==> config.mk <==
export PLATFORM = asap7
export DESIGN_NAME = alu_seq_top
export DESIGN_NICKNAME = d
export VERILOG_FILES = /design/src/rtl/alu_pkg.sv /design/src/rtl/alu_btn_sync.sv /design/src/rtl/alu_seq_top.sv
export SDC_FILE = /design/constraint.sdc
export NUM_CORES = 1
export LEC_CHECK = 0
export ABC_CLOCK_PERIOD_IN_PS = 570
export BUFFER_PORTS_ARGS = -buffer_cell BUFx3_ASAP7_75t_R
export CAP_MARGIN = 20
export CORE_ASPECT_RATIO = 1.4
export CORE_UTILIZATION = 30
export CORNER = TC
export CTS_CLUSTER_DIAMETER = 20
export DETAILED_ROUTE_END_ITERATION = 7
export PLACE_DENSITY_LB_ADDON = 0.25
export REMOVE_ABC_BUFFERS = 1
export SYNTH_ARGS = -nofsm -noshare
export SYNTH_HDL_FRONTEND = slang
export SYNTH_SLANG_ARGS = --single-unit
==> constraint.sdc <==
# times in ps, capacitances in fF
create_clock -name i_clk -period 570 [get_ports i_clk]
set_clock_uncertainty 10 [all_clocks]
set_input_delay 114 -clock i_clk [delete_from_list [all_inputs] [get_ports i_clk]]
set_output_delay 114 -clock i_clk [all_outputs]
set_load 2 [all_outputs]
==> src/rtl/alu_pkg.sv <==
// ============================================================================
// Module  : alu_pkg
// Brief   : Opcode encodings, FSM states and flag indices for alu_seq_top.
// Revision: 1.0
// ============================================================================
`default_nettype none

package alu_pkg;

    localparam int NB_FLAGS   = 4;
    localparam int FLAG_CARRY = 0;
    localparam int FLAG_ZERO  = 1;
    localparam int FLAG_OVF   = 2;
    localparam int FLAG_ERR   = 3;

    localparam logic [5:0] OP_ADD = 6'b100000;
    localparam logic [5:0] OP_SUB = 6'b100010;
    localparam logic [5:0] OP_AND = 6'b100100;
    localparam logic [5:0] OP_OR  = 6'b100101;
    localparam logic [5:0] OP_XOR = 6'b100110;
    localparam logic [5:0] OP_NOR = 6'b100111;
    localparam logic [5:0] OP_SRA = 6'b000011;
    localparam logic [5:0] OP_SRL = 6'b000010;

    localparam logic [0:0] ST_IDLE = 1'b0;
    localparam logic [0:0] ST_EXEC = 1'b1;

endpackage

`default_nettype wire

==> src/rtl/alu_btn_sync.sv <==
// ============================================================================
// Module  : alu_btn_sync
// Brief   : Multi-flop synchroniser plus rising-edge detector, one pulse per press.
// Revision: 1.0
// ============================================================================
`default_nettype none

module alu_btn_sync #(
    parameter int NB_SYNC = 2
) (
    input  logic clk,
    input  logic rst,
    input  logic btn,
    output logic pulse
);

    logic [NB_SYNC-1:0] sync;
    logic               sync_prev;

    always_ff @(posedge clk or posedge rst) begin
        if (rst) begin
            sync      <= '0;
            sync_prev <= 1'b0;
        end else begin
            sync      <= {sync[NB_SYNC-2:0], btn};
            sync_prev <= sync[NB_SYNC-1];
        end
    end

    assign pulse = sync[NB_SYNC-1] & ~sync_prev;

endmodule

`default_nettype wire

==> src/rtl/alu_seq_top.sv <==
// ============================================================================
// Module  : alu_seq_top
// Brief   : Registered ALU loaded from a shared switch bus by three buttons.
//           Optional accumulator chaining enabled by defining ALU_ACCUM_EN.
// Revision: 1.0
// ============================================================================
`default_nettype none

module alu_seq_top
    import alu_pkg::*;
#(
    parameter int NB_DATA = 8,
    parameter int NB_OP   = 6,
    parameter int NB_SYNC = 2
) (
    input  logic                i_clk,
    input  logic                i_reset,
    input  logic [NB_DATA-1:0]  i_data,
    input  logic                i_enable_1,
    input  logic                i_enable_2,
    input  logic                i_enable_3,
    output logic [NB_DATA-1:0]  o_data,
    output logic                o_carry,
    output logic                o_zero,
    output logic                o_overflow,
    output logic                o_err,
    output logic                o_valid,
    output logic [NB_DATA-1:0]  o_led_data,
    output logic [3:0]          o_led_flags
);

    localparam int SHW = $clog2(NB_DATA);

    logic [2:0]          btn_async;
    logic [2:0]          load_pulse;
    logic [NB_DATA-1:0]  a_reg;
    logic [NB_DATA-1:0]  b_reg;
    logic [NB_OP-1:0]    op_reg;
    logic                a_v;
    logic                b_v;
    logic                op_v;
    logic                pending;
    logic                go;
    logic [0:0]          state;
    logic [NB_DATA-1:0]  result;
    logic [NB_FLAGS-1:0] flags;
    logic                valid;

    logic [NB_DATA:0]    sum_add;
    logic [NB_DATA:0]    sum_sub;
    logic [SHW-1:0]      shamt;
    logic [NB_DATA-1:0]  alu_res;
    logic [NB_FLAGS-1:0] alu_flags;

    assign btn_async = {i_enable_3, i_enable_2, i_enable_1};

    generate
        for (genvar g = 0; g < 3; g++) begin : g_btn
            alu_btn_sync #(
                .NB_SYNC (NB_SYNC)
            ) u_sync (
                .clk   (i_clk),
                .rst   (i_reset),
                .btn   (btn_async[g]),
                .pulse (load_pulse[g])
            );
        end
    endgenerate

    // pending remembers that a load happened, so a load landing during EXEC re-triggers later
    assign go = (state == ST_IDLE) && pending && a_v && b_v && op_v;

    always_ff @(posedge i_clk or posedge i_reset) begin
        if (i_reset) begin
            a_reg   <= '0;
            b_reg   <= '0;
            op_reg  <= '0;
            a_v     <= 1'b0;
            b_v     <= 1'b0;
            op_v    <= 1'b0;
            pending <= 1'b0;
        end else begin
            if (load_pulse[0]) begin
                a_reg <= i_data;
                a_v   <= 1'b1;
            end
`ifdef ALU_ACCUM_EN
            else if (state == ST_EXEC) begin
                a_reg <= alu_res;
            end
`endif
            if (load_pulse[1]) begin
                b_reg <= i_data;
                b_v   <= 1'b1;
            end
            if (load_pulse[2]) begin
                op_reg <= i_data[NB_OP-1:0];
                op_v   <= 1'b1;
            end
            pending <= (pending & ~go) | (|load_pulse);
        end
    end

    always_ff @(posedge i_clk or posedge i_reset) begin
        if (i_reset) begin
            state  <= ST_IDLE;
            result <= '0;
            flags  <= '0;
            valid  <= 1'b0;
        end else begin
            valid <= 1'b0;
            case (state)
                ST_IDLE: begin
                    if (go) begin
                        state <= ST_EXEC;
                    end
                end
                ST_EXEC: begin
                    result <= alu_res;
                    flags  <= alu_flags;
                    valid  <= 1'b1;
                    state  <= ST_IDLE;
                end
                default: state <= ST_IDLE;
            endcase
        end
    end

    assign sum_add = {1'b0, a_reg} + {1'b0, b_reg};
    assign sum_sub = {1'b0, a_reg} + {1'b0, ~b_reg} + {{NB_DATA{1'b0}}, 1'b1};
    assign shamt   = b_reg[SHW-1:0];

    always_comb begin
        alu_res   = '0;
        alu_flags = '0;
        case (op_reg)
            NB_OP'(OP_ADD): begin
                alu_res               = sum_add[NB_DATA-1:0];
                alu_flags[FLAG_CARRY] = sum_add[NB_DATA];
                alu_flags[FLAG_OVF]   = (a_reg[NB_DATA-1] == b_reg[NB_DATA-1]) &&
                                        (alu_res[NB_DATA-1] != a_reg[NB_DATA-1]);
            end
            NB_OP'(OP_SUB): begin
                alu_res               = sum_sub[NB_DATA-1:0];
                alu_flags[FLAG_CARRY] = sum_sub[NB_DATA];
                alu_flags[FLAG_OVF]   = (a_reg[NB_DATA-1] != b_reg[NB_DATA-1]) &&
                                        (alu_res[NB_DATA-1] != a_reg[NB_DATA-1]);
            end
            NB_OP'(OP_AND): alu_res = a_reg & b_reg;
            NB_OP'(OP_OR):  alu_res = a_reg | b_reg;
            NB_OP'(OP_XOR): alu_res = a_reg ^ b_reg;
            NB_OP'(OP_NOR): alu_res = ~(a_reg | b_reg);
            NB_OP'(OP_SRA): alu_res = $unsigned($signed(a_reg) >>> shamt);
            NB_OP'(OP_SRL): alu_res = a_reg >> shamt;
            default: begin
                alu_res             = '0;
                alu_flags[FLAG_ERR] = 1'b1;
            end
        endcase
        alu_flags[FLAG_ZERO] = (alu_res == '0);
    end

    assign o_data      = result;
    assign o_carry     = flags[FLAG_CARRY];
    assign o_zero      = flags[FLAG_ZERO];
    assign o_overflow  = flags[FLAG_OVF];
    assign o_err       = flags[FLAG_ERR];
    assign o_valid     = valid;
    assign o_led_data  = result;
    assign o_led_flags = {flags[FLAG_ERR], flags[FLAG_OVF], flags[FLAG_ZERO], flags[FLAG_CARRY]};

endmodule

`default_nettype wire

==> impl_metrics.toml <==
[detailed_routing]
drtIter0Drc = 88
routed.top_layer = "M5"
antenna_left = 0
postRouteWirelength_mm = 1.21
drcViolationCount = 0
drt-pass1-iter-count = 4
dr_wl_m4_um = 77
wl_m2_um = 433
vias = 3859
dr_wl_m3_um = 677
routed_via_density = 6.62
wl_per_cell_um = 2.08

[cts]
htreeDepth = 2
cts.sinks = 49
hold_buffers = 0
cts-root-buf = "BUFx4"
cts_tree = "built"
clk_path_buf_depth = 2
post_cts_resized = 0
post-cts-setup-buffer-count = 0
clock_latency_ps = 62
clk_pin_slew_ps = 33
numCtsBuffers = 5

[logic_synthesis]
synthArstFlopShare_pct = 100
synth_flop_cell = "DFFASRHQNx1"
postSynthAreaPerCell_um2 = 0.130
ys_types = 39
yosysWarnings = 1
netlist_instances = 410
ys_seq_area_share_pct = 34.7
syn_area_um2 = 53.5
ys_ff_latch = 49

[setup_path]
setup.worst_path.end = "o_led_flags[1]"
cp.required_ps = 603
rr_worst_depth = 11
critPathLaunchType = "flop"
cp.arrival_ps = 518
end_kind = "flop"
r2r_slack_ps = 85
critPathKind = "flop to flop"
worstReg2RegEnd = "o_led_flags[1]"
critPathMaxFanout = 8
crit_start = "a_reg[0]"
r2r-start = "a_reg[0]"

[sta]
min_period_over_period_pct = 85.2
setup_tns_ps = 0
rsz0062_at_grt = "no"
tightest_slew_ps = 217
max_slew_margin_pct = 32.2
worst_slack_ps = 84.5
setup_viol = 0
fmax_mhz = 2060
timing.final.max_slew_violations = 0
layout_min_cycle_time_ps = 485
hold_viol = 0

[place]
hpwl_um = 920
gp_congestion = 0.582
place_inst = 575
port_buffers = 37
pre_cts_slack_ps = 88.1

[floorplan]
die_y_um = 17.8
dieArea_um2 = 236
die_w_um = 13.3
initial_core_util_pct = 30.4
coreArea_um2 = 176
rows = 58
num_io_pins = 38

[power_and_ir_drop]
peakVddDrop_mv = 2.54
p_per_area_nw_per_um2 = 7160
leakagePower_nw = 40.8

[grt]
grt_remaining_overflow = 0
grt_pass1_vias = 3497
grt_max_degree = 50
grt_pass1_wl_mm = 1.85
grt_usage_pct = 6.16

[finish]
antenna_cells = 0
nFillCells = 857
instances_no_fill = 583
multi_input_area_um2 = 29.2
drive_above_1_share_pct = 36.2
num-nets-final = 482
area_growth_pct = 12.4
seqCellArea_um2 = 18.6

[run_status]
outcome = "finished clean"

[worst_hold_path]
hold_path_class = "flop to flop"

[job]
cap_violations = 0
[synthesized netlist by cell type (all sizes together), types with 4 or more instances]
library cell	count	share of area (%)
BUF	43	6.7
AND4	8	1.5
AND3	15	2.5
NOR2	5	0.82
OR3	11	1.8
AO221	10	2.7
XOR2	8	2.4
OR4	6	1.1
XNOR2	8	2.4
OA211	20	4.4
INV	45	3.9
AO21	41	6.7
AO32	4	0.87
MAJ	13	3.2
AND2	10	1.6
OAI21	5	1.1
DFFASRHQN	49	35
OR2	7	1.1
OA21	42	8.0
NAND2	39	6.4
[how the worst min path moves through the flow]
stage | from | endpoint | slack, ps | depth (start not counted)
floorplan | g_btn[0].u_sync.sync[0] | g_btn[0].u_sync.sync[1] | 37 | 1
global placement | g_btn[1].u_sync.sync[0] | g_btn[1].u_sync.sync[1] | 37 | 1
detailed placement | g_btn[1].u_sync.sync[0] | g_btn[1].u_sync.sync[1] | 37 | 1
CTS | i_enable_3 | g_btn[2].u_sync.sync[0] | 35 | 1
global route | i_enable_3 | g_btn[2].u_sync.sync[0] | 32 | 1
finish | g_btn[1].u_sync.sync[0] | g_btn[1].u_sync.sync[1] | 35 | 1
[placed cells by master, fill, tap and decap left out, types with 2 or more instances in the layout]
cell / count
DFFASRHQNx1: 49
TIEHIx1: 49
BUFx3: 44
OA21x2: 42
AO21x1: 41
NAND2x1: 39
INVx1: 38
OA211x2: 20
AND3x1: 15
MAJx2: 13
OR3x1: 11
AND2x2: 10
AO221x1: 10
XOR2x2: 8
AND4x1: 8
XNOR2x2: 7
OR2x2: 7
OR4x1: 6
INVx2: 5
NOR2x1: 5
OAI21x1: 5
BUFx4: 5
AO32x1: 4
AOI21x1: 3
OR5x1: 3
NAND3x1: 3
FAx1: 3
INVx3: 2
[power by group]
| part | leakage, nW | internal, mW | switching, mW |
|---|---|---|---|
| combinational | 30.8 | 0.117 | 0.111 |
| sequential | 8.99 | 0.119 | 0.0227 |
| clock | 1.08 | 0.0202 | 0.0404 |
| total | 40.8 | 0.256 | 0.174 |
[metrics by stage]
stage                     cell area (um2)  utilization, %  hold WS (ps)  power (mW)
after floorplan                      52.0               -          36.6       0.311
after global placement               59.2            33.7          36.9       0.373
after detailed placement             59.2            33.7          37.3       0.374
after CTS                            60.1            34.2          34.7       0.433
after global routing                 60.1            34.2          32.0       0.446
final                                60.1            34.2          35.1       0.430
[layout make-up]
class	instances	share of cell area, %
well taps	116	5.63
clock inverters	3	0.607
flip-flops and latches	49	30.9
inverters	45	3.49
clock buffers	5	0.849
repair buffers	44	6.40
multi-input cells	272	48.5
tie cells	49	3.57
[layer usage]
| layer | track usage, % | vias up |
|---|---|---|
| M7 | 0 | - |
| M4 | 1.44 | 21 |
| M1 | - | 1467 |
| M6 | 0 | 0 |
| M2 | 12.6 | 2197 |
| M3 | 14.3 | 174 |
| M5 | 1.29 | 0 |
[cell families (layout without fill, tap and decap cells)]
family,after synthesis,count (layout),share of synthesized area [%]
compound gates,132,132,26.7
simple gates,108,108,18.7
buf+inv,88,97,10.6
flops,49,49,34.7
fa+ha+maj,16,16,4.33
xor+xnor,16,16,4.83
other cells,1,49,0.0818
[worst max-delay path, stage by stage (launching register included)]
cell and delay, ps:
DFFASRHQNx1 95, NOR2x1 27, FAx1 41, INVx1 22, FAx1 37, XNOR2x2 44
AO32x1 29, OR4x1 39, AO21x1 25, OR4x1 38, OR4x1 42, OAI22x1 16
Note: power is estimated with default switching activity, not from simulation.
